[config.mk]
export PLATFORM = asap7
export DESIGN_NAME = segment_scanner
export DESIGN_NICKNAME = d
export VERILOG_FILES = /design/src/rtl/calc_pkg.sv /design/src/rtl/scan_timer.sv /design/src/rtl/segment_scanner.sv
export SDC_FILE = /design/constraint.sdc
export NUM_CORES = 1
export LEC_CHECK = 0
export ABC_AREA = 1
export BUFFER_PORTS_ARGS = -buffer_cell BUFx4_ASAP7_75t_R
export CELL_PAD_IN_SITES_DETAIL_PLACEMENT = 0
export CELL_PAD_IN_SITES_GLOBAL_PLACEMENT = 2
export CORE_ASPECT_RATIO = 0.7
export CORE_MARGIN = 1
export CORE_UTILIZATION = 43
export CORNER = TC
export CTS_CLUSTER_SIZE = 14
export DETAILED_ROUTE_END_ITERATION = 16
export PLACE_DENSITY = 0.95
export SETUP_SLACK_MARGIN = 15.0
export SLEW_MARGIN = 20
export SYNTH_ARGS = -nofsm -noshare
export SYNTH_HDL_FRONTEND = slang
export SYNTH_SLANG_ARGS = --single-unit
[constraint.sdc]
# times in ps, capacitances in fF
create_clock -name clk_i -period 570 [get_ports clk_i]
set_clock_uncertainty 20 [all_clocks]
set_input_delay 28.5 -clock clk_i [delete_from_list [all_inputs] [get_ports clk_i]]
set_output_delay 28.5 -clock clk_i [all_outputs]
set_load 5 [all_outputs]
[src/rtl/calc_pkg.sv]
// calc_pkg: shared calculator types, extended with the display scanner state and brightness types.
package calc_pkg;
  localparam int NumDigits = 4;
  typedef enum logic [1:0] {IDLE, GUARD, ON} scan_state_t;
  typedef logic [3:0] brightness_t;
endpackage

[src/rtl/scan_timer.sv]
// scan_timer: loadable down-counter timing the GUARD and ON phases; slot_o is the PWM slot of the upcoming cycle.
module scan_timer #(
  parameter int SlotCycles = 64,
  parameter int Width = 10
) (
  input  logic             clk_i,
  input  logic             rst_i,
  input  logic             load_i,
  input  logic [Width-1:0] load_val_i,
  output logic             done_o,
  output logic [3:0]       slot_o
);
  localparam int OnLast = 16 * SlotCycles - 1;
  logic [Width-1:0] cnt, cnt_d;
  assign cnt_d = load_i ? load_val_i : cnt - 1'b1;
  assign done_o = cnt == '0;
  assign slot_o = 4'((OnLast - int'(cnt_d)) / SlotCycles);
  always_ff @(posedge clk_i or posedge rst_i)
    if (rst_i) cnt <= '0;
    else cnt <= cnt_d;
endmodule

[src/rtl/segment_scanner.sv]
// segment_scanner: multiplexed 7-segment scanner with inter-digit guard, 16-level PWM and per-frame input snapshot.
module segment_scanner
  import calc_pkg::*;
#(
  parameter int NumDigits = calc_pkg::NumDigits,
  parameter int SlotCycles = 64,
  parameter int GuardCycles = 4,
  parameter int AnodeActiveLow = 1,
  parameter int SegActiveLow = 1
) (
  input  logic                         clk_i,
  input  logic                         rst_i,
  input  logic [NumDigits-1:0][7:0]    segments_i,
  input  logic [3:0]                   brightness_i,
  input  logic                         enable_i,
  output logic [NumDigits-1:0]         anode_o,
  output logic [7:0]                   cathode_o,
  output logic                         frame_o,
  output logic [$clog2(NumDigits)-1:0] digit_o
);
  localparam int DW = $clog2(NumDigits);
  localparam int OnLen = 16 * SlotCycles;
  localparam int CntW = $clog2(OnLen > GuardCycles ? OnLen : GuardCycles);
  localparam logic [CntW-1:0] OnLast = CntW'(OnLen - 1);
  localparam logic [CntW-1:0] GuardLast = CntW'(GuardCycles - 1);
  localparam logic [NumDigits-1:0] AnOff = AnodeActiveLow != 0 ? '1 : '0;
  localparam logic [7:0] SegOff = SegActiveLow != 0 ? 8'hFF : 8'h00;
  scan_state_t st, st_d;
  logic [DW-1:0] dig, dig_d;
  logic [NumDigits-1:0][7:0] snap;
  brightness_t bq;
  logic load, done, capture, lit, last;
  logic [CntW-1:0] load_val;
  logic [3:0] slot;
  scan_timer #(.SlotCycles(SlotCycles), .Width(CntW)) u_timer (
    .clk_i, .rst_i, .load_i(load), .load_val_i(load_val), .done_o(done), .slot_o(slot)
  );
  assign last = dig == DW'(NumDigits - 1);
  assign digit_o = dig;
  always_comb begin
    st_d = st;
    dig_d = dig;
    load = 1'b0;
    load_val = '0;
    capture = 1'b0;
    if (!enable_i) begin
      st_d = IDLE;
      dig_d = '0;
      load = 1'b1;
    end else if (st == IDLE) begin
      st_d = GUARD;
      dig_d = '0;
      load = 1'b1;
      load_val = GuardLast;
      capture = 1'b1;
    end else if (done) begin
      load = 1'b1;
      st_d = st == GUARD ? ON : GUARD;
      load_val = st == GUARD ? OnLast : GuardLast;
      dig_d = st == GUARD ? dig : (last ? '0 : dig + 1'b1);
      capture = st == ON && last;
    end
    lit = st_d == ON && slot <= bq;
  end
  // Outputs are registered from next-state values so they line up with the state they decode.
  always_ff @(posedge clk_i or posedge rst_i)
    if (rst_i) begin
      st <= IDLE;
      dig <= '0;
      snap <= '0;
      bq <= '0;
      frame_o <= 1'b0;
      anode_o <= AnOff;
      cathode_o <= SegOff;
    end else begin
      st <= st_d;
      dig <= dig_d;
      if (capture) begin
        snap <= segments_i;
        bq <= brightness_i;
      end
      frame_o <= capture;
      anode_o <= lit ? AnOff ^ (NumDigits'(1) << dig_d) : AnOff;
      cathode_o <= lit ? SegOff ^ snap[dig_d] : SegOff;
    end
endmodule

* Word level (Yosys, flattened, before mapping)
Cells that the tools add are included.
** Cells by class
- $add $sub $neg :: 4
- Order comparisons :: 2
- Equality and inequality tests :: 4
- Shift-type cells :: 1
- Multiplexer cells :: 24
- Bitwise operators :: 3
- Reductions and logical operators :: 5
** Operators with widths (count)
- two-way mux 10 bit :: 5
- two-way mux 2 bit :: 9
- binary-select mux 8 bit (select 2 bit) :: 1
- two-way mux 8 bit :: 2
- subtractor 10 x 10 -> 11 bit, first input constant :: 1
- logical NOT 10 bit :: 1
- subtractor 10 x 1 -> 10 bit, second input constant :: 1
- inverter 8 bit :: 1
- equality test 2 bit, second input constant :: 3
- two-way mux 1 bit :: 6
- OR reduction 6 bit :: 1
- adder 4 x 1 -> 4 bit :: 1
- less-or-equal comparator 4 bit :: 1
- two-way mux 4 bit :: 1
- inverter 4 bit :: 1
- << shifter 1 x 2 -> 4 bit, first input constant :: 1
- less-than comparator 2 x 3 -> 1 bit, second input constant :: 1
- adder 2 x 1 -> 2 bit, second input constant :: 1
- equality test 2 x 1 -> 1 bit, second input constant :: 1
- logical AND 1 bit :: 2
- logical NOT 2 bit :: 1
- AND 1 bit :: 1
** Word-level totals
- Bits in registers :: 63
- Input port bits :: 39
- Output and inout port bits :: 15
- Logic and storage cells :: 54

* Depth between registers and ports, before layout
Gate-level depths: netlist of the first run.
- Depth after elaboration :: 13
- Depth in mapped cells :: 12
- Depth with buffers taken out :: 10

* Hierarchy
Synthesis of the first run repeated with hierarchy kept, for this count alone.
** Second synthesis, totals
- Cell total of the unflattened synthesis :: 369
- Area, all modules :: 52.838 um^2
** By module, submodules not included
- segment_scanner :: instances 1, cells an instance 297, area each 43.215 um^2, sequential area each 20.091 um^2
- scan_timer :: instances 1, cells an instance 72, area each 9.623 um^2, sequential area each 3.791 um^2

* Worst setup path before layout of the first run
No wires, ideal clock.
- Path type :: register to register
- From :: reg u_timer.cnt[0]
- To :: reg anode_o[1]
- Setup time :: 28.3 ps
- Data arrival time :: 336.8 ps
- Data required time :: 521.7 ps
- Slack :: 184.8 ps
- Cell stages (with the launch flop) :: 11
- Buffers on the path :: 1
- Clock period less this slack :: 385.2 ps
- Cell sequence :: DFFASRHQNx1 > NAND2x2 > NOR2x2 > NAND3x2 > NOR2x2 > NAND2x2 > AOI21x1 > AOI21x1 > OAI21x1 > BUFx12f > NAND3x2
** Between the ends
- Word-level cells in the longest chain between the ends :: 12
- Elaborated cells between the ends (all ways) :: 25
- Classes of those cells :: add/sub: 3; order compare: 1; eq/ne: 1; shift: 1; mux: 14; bitwise: 2; reduce/logical: 3
** Ends and longest elaborated chain
- start: declaration :: line scan_timer.sv:14 : logic [Width-1:0] cnt, cnt_d;
- start signal: assignment :: line scan_timer.sv:20 : else cnt <= cnt_d;
- branches (longest 11 deep; another with subtractor 10 x 10 -> 11 bit)
- two-way mux 4 bit * :: line segment_scanner.sv:83 : anode_o <= lit ? AnOff ^ (NumDigits'(1) << dig_d) : AnOff;
- end signal: assignment :: line segment_scanner.sv:73 : anode_o <= AnOff;
- end signal: assignment :: line segment_scanner.sv:83
- end: declaration :: line segment_scanner.sv:16 : output logic [NumDigits-1:0] anode_o,
Mark *: on every way between the ends.
A chain may end at the register's enable or synchronous reset.

* Final worst setup path of the first run
- From :: reg u_timer.cnt[0]
- To :: reg snap[21] in the netlist's numbering
** Between the ends
- Word-level cells in the longest chain between the ends :: 4
** Ends and longest elaborated chain
- logical NOT 10 bit :: line scan_timer.sv:16 : assign done_o = cnt == '0;
- two-way mux 1 bit :: line segment_scanner.sv:56 : end else if (done) begin
- two-way mux 1 bit :: line segment_scanner.sv:50 : end else if (st == IDLE) begin
- two-way mux 1 bit :: line segment_scanner.sv:46 : if (!enable_i) begin
- end signal: assignment :: line segment_scanner.sv:79 : snap <= segments_i;
- end: declaration :: line segment_scanner.sv:30 : logic [NumDigits-1:0][7:0] snap;
No other way between the ends.

==> impl_metrics.yaml, run 1 <==
outcome:
  status: "complete, no violations"
routing:
  antenna_left: 0
  dr.pass1.iters: 2
  num_vias: 3503
  routed_wl_um: 931
  routedWlPerCell_um: 1.58
  drc: 0
  routed_via_density: 5.93
  dr.first_iter.drc_count: 88
setup_path:
  reg2regPathDepth: 9
  crit_fanout: 47
  crit_path_end_kind: "register"
  cp-start-kind: "register"
  critPathArrivalTime_ps: 459
  r2r_end: "snap[21]$_DFFE_PP0P_"
  cp.required_ps: 593
  regToRegSetupSlack_ps: 134
  timing_worst_setup_path_type: "register to register"
  crit_start: "u_timer.cnt[0]$_DFF_PP0_"
  reg2reg_from: "u_timer.cnt[0]$_DFF_PP0_"
synthesis:
  async_reset_ff_frac: 1.00
  synthDistinctLibCells: 24
  synth_warnings: 1
  yosysSeqAreaShare: 0.469
  synth.largest_area_cell: "DFFASRHQNx1"
  synth_common_cells: "NOR2x1 (66), DFFASRHQNx1 (63), AO21x1 (42)"
  postSynthAreaPerCell_um2: 0.154
  netlist_instances: 330
  yosysMostFrequentCell: "NOR2x1"
  ys_ff_latch: 63
  synthFlopType: "DFFASRHQNx1"
  netlist_area_um2: 50.9
  yosys-top-cells-area: "DFFASRHQNx1 (47%), NOR2x1 (11%), AO21x1 (7.2%)"
  yosys.area.top_type_share: 0.469
pwr:
  p_leak_nw: 46.5
  power_density_nw_per_um2: 9560
  irDropWorstVdd_mv: 3.14
cts:
  cts_sinks: 63
  cts_inserted_buffers: 9
  cts_root_buf: "BUFx4"
  tritoncts: "built"
  cts_resized: 0
  clk_pin_slew_ps: 21
  cts.hold.buffers_added: 77
  worstSkewPairLatency_ps: 62
  cts_max_level: 3
  postCtsSetupBuffers: 0
  cts.path.max_buffers: 2
placed_design:
  place_area_um2: 59.8
  globalplace.congestion: 0.537
  hpwl_um: 669
  numPlacedInstances: 498
  io_buffers: 53
  pre_cts_ws_ps: 142
grt:
  grt_util_all_layers: 0.0745
  grt_max_degree: 48
  grt_overflow: 0
  grt_pass1_wl_um: 1600
  first_global_vias: 3467
sta:
  setup_tns_ps: 0
  period_needed_ps: 436
  hold_ws_ps: 6.14
  setup_slack_ps: 134
  worstMarginPinSlew_ps: 202
  drv_slew: 0
  finalSetupViolCount: 0
  min_period_over_period: 0.764
  fmax_ghz: 2.30
  finalHoldViolCount: 0
  rsz0062_at_grt: "false"
  slew_headroom: 0.368
final_layout:
  area_growth_pct: 32.2
  num_antenna_cells: 0
  layout.area.seq_um2: 23.9
  instances_no_fill: 591
  final_area_um2: 67.3
  multi_input_area_um2: 24.2
  fin_nets: 559
  fillers: 590
  final_layout_size_suffix_gt1_frac: 0.358
die:
  core_um2: 115
  die_width_um: 15.0
  ios: 54
  start_util: 0.441
  num_rows: 33
  die_y_um: 11.1
  die_area_um2: 167
worst_hold_path:
  worstHoldStart: "brightness_i[2]"
  min_to: "bq[2]$_DFFE_PP0P_"
  hp-class: "primary input to register"
  hold-path-cell-count: 4
flow_run:
  drv_cap: 0
## stage by stage
stage,util,power (W)
after floorplan,-,0.000506
after global placement,0.518,0.000531
after detailed placement,0.518,0.000533
after CTS,0.583,0.000647
after global routing,0.583,0.000668
final,0.583,0.000644
## placed cells by master, fill, tap and decap left out, types with 5 or more instances in the layout
| cell type | count |
|---|---|
| AO21x1 | 42 |
| NAND2x1 | 19 |
| OA21x2 | 9 |
| AOI21x1 | 21 |
| DFFASRHQNx1 | 63 |
| AND2x2 | 7 |
| INVx1 | 27 |
| BUFx4 | 62 |
| NAND3x1 | 5 |
| OAI21x1 | 22 |
| TIEHIx1 | 63 |
| NOR2x1 | 66 |
| BUFx2 | 79 |
| NAND3x2 | 11 |
## cell type report
| type | instances | share of cell area |
|---|---|---|
| inverter | 28 | 0.0184 |
| multi-input combinational | 221 | 0.359 |
| tap | 66 | 0.0286 |
| timing repair buffer | 134 | 0.170 |
| tie | 63 | 0.0409 |
| sequential | 63 | 0.355 |
| clock buffer | 15 | 0.0275 |
| clock inverter | 1 | 0.00108 |
## state kept, by name, indices dropped and copies added, names as in the netlist
signal / count
digit_o: 2
bq: 4
u_timer.cnt: 10
anode_o: 4
st: 2
cathode_o: 8
snap: 32
frame_o: 1
## how the worst max path moves through the flow
stage	end
finish	snap[21]$_DFFE_PP0P_
global route	cathode_o[7]$_DFF_PP1_
CTS	cathode_o[2]$_DFF_PP1_
detailed placement	cathode_o[2]$_DFF_PP1_
global placement	anode_o[2]$_DFF_PP1_
floorplan	anode_o[1]$_DFF_PP1_
## worst max-delay path, cell delays in order (launching register included)
cell,delay [ps]
DFFASRHQNx1,79
NAND2x2,37
NOR2x2,29
NAND3x2,33
AND2x2,31
INVx1,8
AND2x2,53
BUFx6f,59
NOR2x1,21
AO21x1,19
## report_power, final
| part | leakage (nW) | internal (W) | switching (W) | total [W] |
|---|---|---|---|---|
| clock network | 2.45 | 0.0000601 | 0.0000451 | 0.000105 |
| logic | 33.1 | 0.000119 | 0.000185 | 0.000304 |
| registers | 10.9 | 0.000187 | 0.0000472 | 0.000234 |
## cells by family (layout without fill, tap and decap cells)
| kind of cell | count (synthesis) | after routing | share of synthesized area |
|---|---|---|---|
| AND/OR/NAND/NOR | 121 | 121 | 0.269 |
| XOR/XNOR | 4 | 4 | 0.0126 |
| AO/OA/AOI/OAI | 96 | 96 | 0.193 |
| flip-flops | 63 | 63 | 0.469 |
| buffers and inverters | 45 | 178 | 0.0555 |
| other | 1 | 63 | 0.000859 |
## per-layer routing
layer  up-vias  wire [um]  global-route usage  part of all wire
M1        1379          -                   -                 -
M2        1935        413               0.188              0.44
M3         157        409               0.129              0.44
M4          32         76              0.0305             0.082
M5           0         31              0.0216             0.033
M6           0          0                   0                 0
M7           -          0                   0                 0
No activity file was read; power rests on OpenSTA's default activity.
==> run 2: changes to the inputs <==
--- a/config.mk
+++ b/config.mk
@@ -11,11 +11,11 @@
 export CELL_PAD_IN_SITES_GLOBAL_PLACEMENT = 2
 export CORE_ASPECT_RATIO = 0.7
 export CORE_MARGIN = 1
-export CORE_UTILIZATION = 43
+export CORE_UTILIZATION = 36
 export CORNER = TC
 export CTS_CLUSTER_SIZE = 14
 export DETAILED_ROUTE_END_ITERATION = 16
-export PLACE_DENSITY = 0.95
+export PLACE_DENSITY = 0.89
 export SETUP_SLACK_MARGIN = 15.0
 export SLEW_MARGIN = 20
 export SYNTH_ARGS = -nofsm -noshare
==> constraint.sdc (replaced) <==
# times in ps, capacitances in fF
create_clock -name clk_i -period 370 [get_ports clk_i]
set_clock_uncertainty 20 [all_clocks]
set_input_delay 18.5 -clock clk_i [delete_from_list [all_inputs] [get_ports clk_i]]
set_output_delay 18.5 -clock clk_i [all_outputs]
set_load 5 [all_outputs]
==> impl_metrics.yaml, run 2 (synthesized netlist as in run 1, its figures left out) <==
setup_path:
  cp-start-kind: "register"
  crit_family: "simple AND/OR/NAND/NOR gates"
  crit_buf_inv: 3
  reg2regPathDepth: 11
  cp_num_cells: 11
  reg2reg_from: "u_timer.cnt[1]$_DFF_PP0_"
  crit_fanout: 8
  cp.required_ps: 394
  r2r_end: "anode_o[2]$_DFF_PP1_"
  crit_slowest_cell: "DFFASRHQNx1"
  regToRegSetupSlack_ps: 22
  max_stage_delay_ps: 72
  setup.worst_path.end: "anode_o[2]$_DFF_PP1_"
  crit_start: "u_timer.cnt[1]$_DFF_PP0_"
  crit_path_end_kind: "register"
  timing_worst_setup_path_type: "register to register"
  critPathArrivalTime_ps: 372
  crit_path_cell_trace: "NAND2x2 > BUFx4f > NOR3x1 > INVx1 > NOR2x1 > OAI21x1 > AOI21x1 > NOR2x1 > OAI21x1 > BUFx10 > NAND3x2"
pwr:
  internal_power_w: 0.000611
  power_density_nw_per_um2: 14500
  p_leak_nw: 55.5
  p_sw_frac: 0.423
  clkPwrFrac: 0.143
  irDropWorstVdd_mv: 3.57
  power_switching_w: 0.000448
  combPwrFrac: 0.518
  power_frac_seq: 0.339
grt:
  first_global_vias: 3749
  grt_overflow: 0
  grt_max_degree: 38
  grt_util_m3: 0.130
  use_m4: 0.0243
  grt-busiest-layer: "M2"
  grt_pass1_wl_um: 1750
  use_m2: 0.175
  grt_util_all_layers: 0.0705
final_layout:
  largest_register_ffs: 32
  multi_input_area_um2: 24.3
  largest_registers: "snap: 32 flops, u_timer.cnt: 10 flops, cathode_o: 8 flops"
  fin_nets: 622
  area_growth_pct: 43.8
  final_common_cell: "BUFx2"
  final_layout_size_suffix_gt1_frac: 0.429
  fillers: 703
  regMostFlops: "snap"
  layout.area.seq_um2: 23.9
  num_antenna_cells: 0
  final_cell_mix: "BUFx2 (114), NOR2x1 (65), DFFASRHQNx1 (63), TIEHIx1 (63), BUFx4 (62)"
die:
  die_width_um: 16.2
  die_y_um: 12.0
  num_rows: 36
  die_area_um2: 194
  ios: 54
  core_um2: 138
  start_util: 0.370
routing:
  drt-m2-wl_um: 449
  wl_m3_um: 484
  routed_via_density: 5.69
  antenna_left: 0
  drc: 0
  routedWlPerCell_um: 1.58
  dr.pass1.iters: 4
  num_vias: 3748
  dr.first_iter.drc_count: 95
  routed_wl_um: 1040
  dr_wl_m4_um: 75
placed_design:
  io_buffers: 53
  hpwl_um: 722
  pre_cts_ws_ps: -5.51
  globalplace.congestion: 0.527
worst_hold_path:
  hold-path-cell-count: 5
  hp-class: "primary input to register"
  worstHoldStart: "segments_i[3]"
cts:
  worstSkewPairLatency_ps: 62
  cts_root_buf: "BUFx4"
  cts_sinks: 63
  tritoncts: "built"
  clk_pin_slew_ps: 21
  cts_max_level: 3
  cts.path.max_buffers: 2
  cts_inserted_buffers: 9
flow_run:
  drv_cap: 0
outcome:
  status: "complete, no violations"
sta:
  drv_slew: 0
  slew_headroom: 0.400
  finalHoldViolCount: 0
  period_needed_ps: 348
  finalSetupViolCount: 0
  hold_ws_ps: 12.9
  rsz0062_at_grt: "true"
  fmax_ghz: 2.87
  setup_slack_ps: 22.1
  worstMarginPinSlew_ps: 192
  min_period_over_period: 0.940
## run 2: cell type report
class | count | share of cell area
Clock inverter | 2 | 0.00199
Inverter | 28 | 0.0169
Timing Repair Buffer | 197 | 0.236
Tie cell | 63 | 0.0376
Sequential cell | 63 | 0.326
Clock buffer | 13 | 0.0215
Tap cell | 72 | 0.0287
Multi-Input combinational cell | 221 | 0.332
## run 2: worst min-delay path, cell delays in order
cell and delay [ps]:
BUFx2 15, BUFx2 17, BUFx4 24, BUFx2 18, AO21x1 19
## run 2: power groups by stage
stage | Combinational (W) | Sequential [W] | Clock [W]
2_1_floorplan | 0.000427 | 0.000356 | 0
3_3_place_gp | 0.000483 | 0.000365 | 0
3_5_place_dp | 0.000489 | 0.000365 | 0
4_1_cts | 0.000525 | 0.000360 | 0.000154
5_1_grt | 0.000576 | 0.000364 | 0.000161
6_report | 0.000548 | 0.000359 | 0.000152
## run 2: how the worst min path moves through the flow
stage / end / slack, ps
after floorplan: bq[3]$_DFFE_PP0P_ / 6
after global placement: snap[18]$_DFFE_PP0P_ / 31
after detailed placement: snap[16]$_DFFE_PP0P_ / 31
after CTS: snap[22]$_DFFE_PP0P_ / -4
after global routing: snap[9]$_DFFE_PP0P_ / 10
final: snap[3]$_DFFE_PP0P_ / 13
## run 2: layer usage
layer,vias to the layer above,share of wire
M1,1503,-
M2,2043,0.43
M3,166,0.47
M4,36,0.072
M5,0,0.029
M6,0,0
M7,-,0
## run 2: stage by stage
| stage | std cells | setup TNS (ps) | power [W] | cell area, um2 | util |
|---|---|---|---|---|---|
| 2_1_floorplan | 392 | -132 | 0.000784 | 53.8 | - |
| 3_3_place_gp | 522 | 0 | 0.000849 | 61.8 | 0.450 |
| 3_5_place_dp | 522 | -16.5 | 0.000854 | 61.8 | 0.450 |
| 4_1_cts | 651 | 0 | 0.00104 | 72.1 | 0.524 |
| 5_1_grt | 659 | 0 | 0.00110 | 73.2 | 0.533 |
| 6_report | 659 | 0 | 0.00106 | 73.2 | 0.533 |
## run 2: timing repair
| item | CTS | global route |
|---|---|---|
| hold buffers | 109 | 4 |
| pin swaps | 2 | 5 |
| endpoints found under the setup margin | 12 | 43 |
| endpoints found under the hold margin | 69 | 5 |
| gates resized for setup | 1 | 11 |
| setup buffers | 5 | 4 |
| cloned | 0 | 0 |
==> run 3: changes to the inputs <==
--- a/config.mk
+++ b/config.mk
@@ -16,6 +16,7 @@
 export CTS_CLUSTER_SIZE = 14
 export DETAILED_ROUTE_END_ITERATION = 16
 export PLACE_DENSITY = 0.89
+export REMOVE_ABC_BUFFERS = 1
 export SETUP_SLACK_MARGIN = 15.0
 export SLEW_MARGIN = 20
 export SYNTH_ARGS = -nofsm -noshare
==> impl_metrics.yaml, run 3 (synthesized netlist as in run 1, its figures left out) <==
routing:
  routedWlPerCell_um: 1.50
  dr.pass1.iters: 3
  dr.first_iter.drc_count: 70
  antenna_left: 0
  num_vias: 3768
  drc: 0
  routed_wl_um: 994
  routed_via_density: 5.67
die:
  die_y_um: 12.0
  ios: 54
  num_rows: 36
  die_width_um: 16.2
  die_area_um2: 194
  start_util: 0.370
  core_um2: 138
setup_path:
  crit_family: "simple AND/OR/NAND/NOR gates"
  reg2reg_from: "u_timer.cnt[2]$_DFF_PP0_"
  crit_slowest_cell: "DFFASRHQNx1"
  cp.required_ps: 395
  crit_path_cell_trace: "NAND2x2 > NOR2x2 > NAND3x2 > BUFx3 > NOR2x1 > OAI21x1 > BUFx10 > NOR2x1 > OAI21x1 > NAND2x1 > NAND3x2"
  critPathArrivalTime_ps: 374
  max_stage_delay_ps: 72
  cp-start-kind: "register"
  crit_buf_inv: 2
  crit_path_end_kind: "register"
  regToRegSetupSlack_ps: 22
  timing_worst_setup_path_type: "register to register"
  crit_fanout: 19
  crit_start: "u_timer.cnt[2]$_DFF_PP0_"
outcome:
  status: "complete, no violations"
placed_design:
  hpwl_um: 693
  globalplace.congestion: 0.525
  io_buffers: 53
  numPlacedInstances: 523
  pre_cts_ws_ps: -10.5
grt:
  use_m2: 0.161
  grt_pass1_wl_um: 1700
  grt_max_degree: 34
  grt_overflow: 0
  first_global_vias: 3689
  use_m4: 0.0291
  grt_util_all_layers: 0.0681
  grt_util_m3: 0.127
  grt-busiest-layer: "M2"
cts:
  cts_max_level: 3
  cts_root_buf: "BUFx4"
  cts.path.max_buffers: 2
  cts_inserted_buffers: 9
  clk_pin_slew_ps: 23
  worstSkewPairLatency_ps: 63
  tritoncts: "built"
  cts_sinks: 63
pwr:
  internal_power_w: 0.000611
  clkPwrFrac: 0.145
  irDropWorstVdd_mv: 3.89
  p_leak_nw: 55.4
  power_switching_w: 0.000451
  power_density_nw_per_um2: 14400
  power_frac_seq: 0.336
  p_sw_frac: 0.425
  combPwrFrac: 0.519
flow_run:
  drv_cap: 0
worst_hold_path:
  hp-class: "primary input to asynchronous set/reset pin"
final_layout:
  instances_no_fill: 664
  final_util: 0.534
  final_layout_size_suffix_gt1_frac: 0.436
  area_growth_pct: 44.3
  final_common_cell: "BUFx2"
  fin_nets: 626
  final_cell_mix: "BUFx2 (113), NOR2x1 (65), DFFASRHQNx1 (63), TIEHIx1 (63), BUFx4 (62)"
  largest_registers: "snap: 32 flops, u_timer.cnt: 10 flops, cathode_o: 8 flops"
  num_antenna_cells: 0
  regMostFlops: "snap"
  largest_register_ffs: 32
sta:
  period_needed_ps: 348
  finalSetupViolCount: 0
  slew_headroom: 0.446
  rsz0062_at_grt: "false"
  min_period_over_period: 0.942
  worstMarginPinSlew_ps: 177
  drv_slew: 0
  finalHoldViolCount: 0
  setup_slack_ps: 21.6
  fmax_ghz: 2.87
==> run 3: cell type report <==
cell class,instances,area (um2)
Timing Repair Buffer,201,17.3
Inverter,28,1.25
Tap cell,72,2.10
Multi-Input combinational cell,221,24.4
Tie cell,63,2.76
Clock buffer,12,1.47
Fill cell,725,64.0
Clock inverter,4,0.321
Sequential cell,63,23.9
==> run 3: power groups by stage <==
stage          Sequential (W)  Clock (W)  Combinational (W)
6_report             0.000356   0.000154           0.000551
2_1_floorplan        0.000356          0           0.000398
5_1_grt              0.000361   0.000163           0.000578
4_1_cts              0.000357   0.000156           0.000526
3_5_place_dp         0.000364          0           0.000486
3_3_place_gp         0.000364          0           0.000481
==> run 3: through the flow <==
step | instance area, um2 | hold WS (ps) | power, W | setup TNS, ps
finish | 73.5 | 3.36 | 0.00106 | 0
global route | 73.5 | 4.57 | 0.00110 | 0
CTS | 72.3 | -4.13 | 0.00104 | 0
detailed placement | 61.9 | 30.9 | 0.000850 | -69.5
global placement | 61.9 | 30.6 | 0.000846 | -5.04
floorplan | 52.0 | 1.43 | 0.000754 | -2606
==> run 3: path summary, 6_finish.rpt <==
| kind | to | cells past startpoint |
|---|---|---|
| setup / recovery | cathode_o[3]$_DFF_PP1_ | 11 |
| hold / removal | frame_o$_DFF_PP0_ | 4 |
| setup reg to reg | cathode_o[3]$_DFF_PP1_ | 11 |
| hold reg to reg | bq[3]$_DFFE_PP0P_ | 2 |
| max in group asynchronous | snap[20]$_DFFE_PP0P_ | 5 |
| min in group clk_i | snap[27]$_DFFE_PP0P_ | 5 |
==> run 3: per-layer routing <==
metal	vias up	wire, um
M3	144	453
M1	1510	-
M5	0	28
M2	2082	433
M6	0	0
M4	32	80
M7	-	0
==> run 3: repair_timing <==
action                                  4_1_cts  5_1_grt
setup buffers                                 5        7
pin swaps                                     1        5
hold endpoints to repair                     63        3
hold buffers                                110        3
endpoints found under the setup margin       15       38
gates resized for setup                       1        4
==> run 3: tightest hold or removal path, stage by stage <==
cell and delay, ps:
BUFx2 15, BUFx4 24, BUFx2 19, INVx2 54
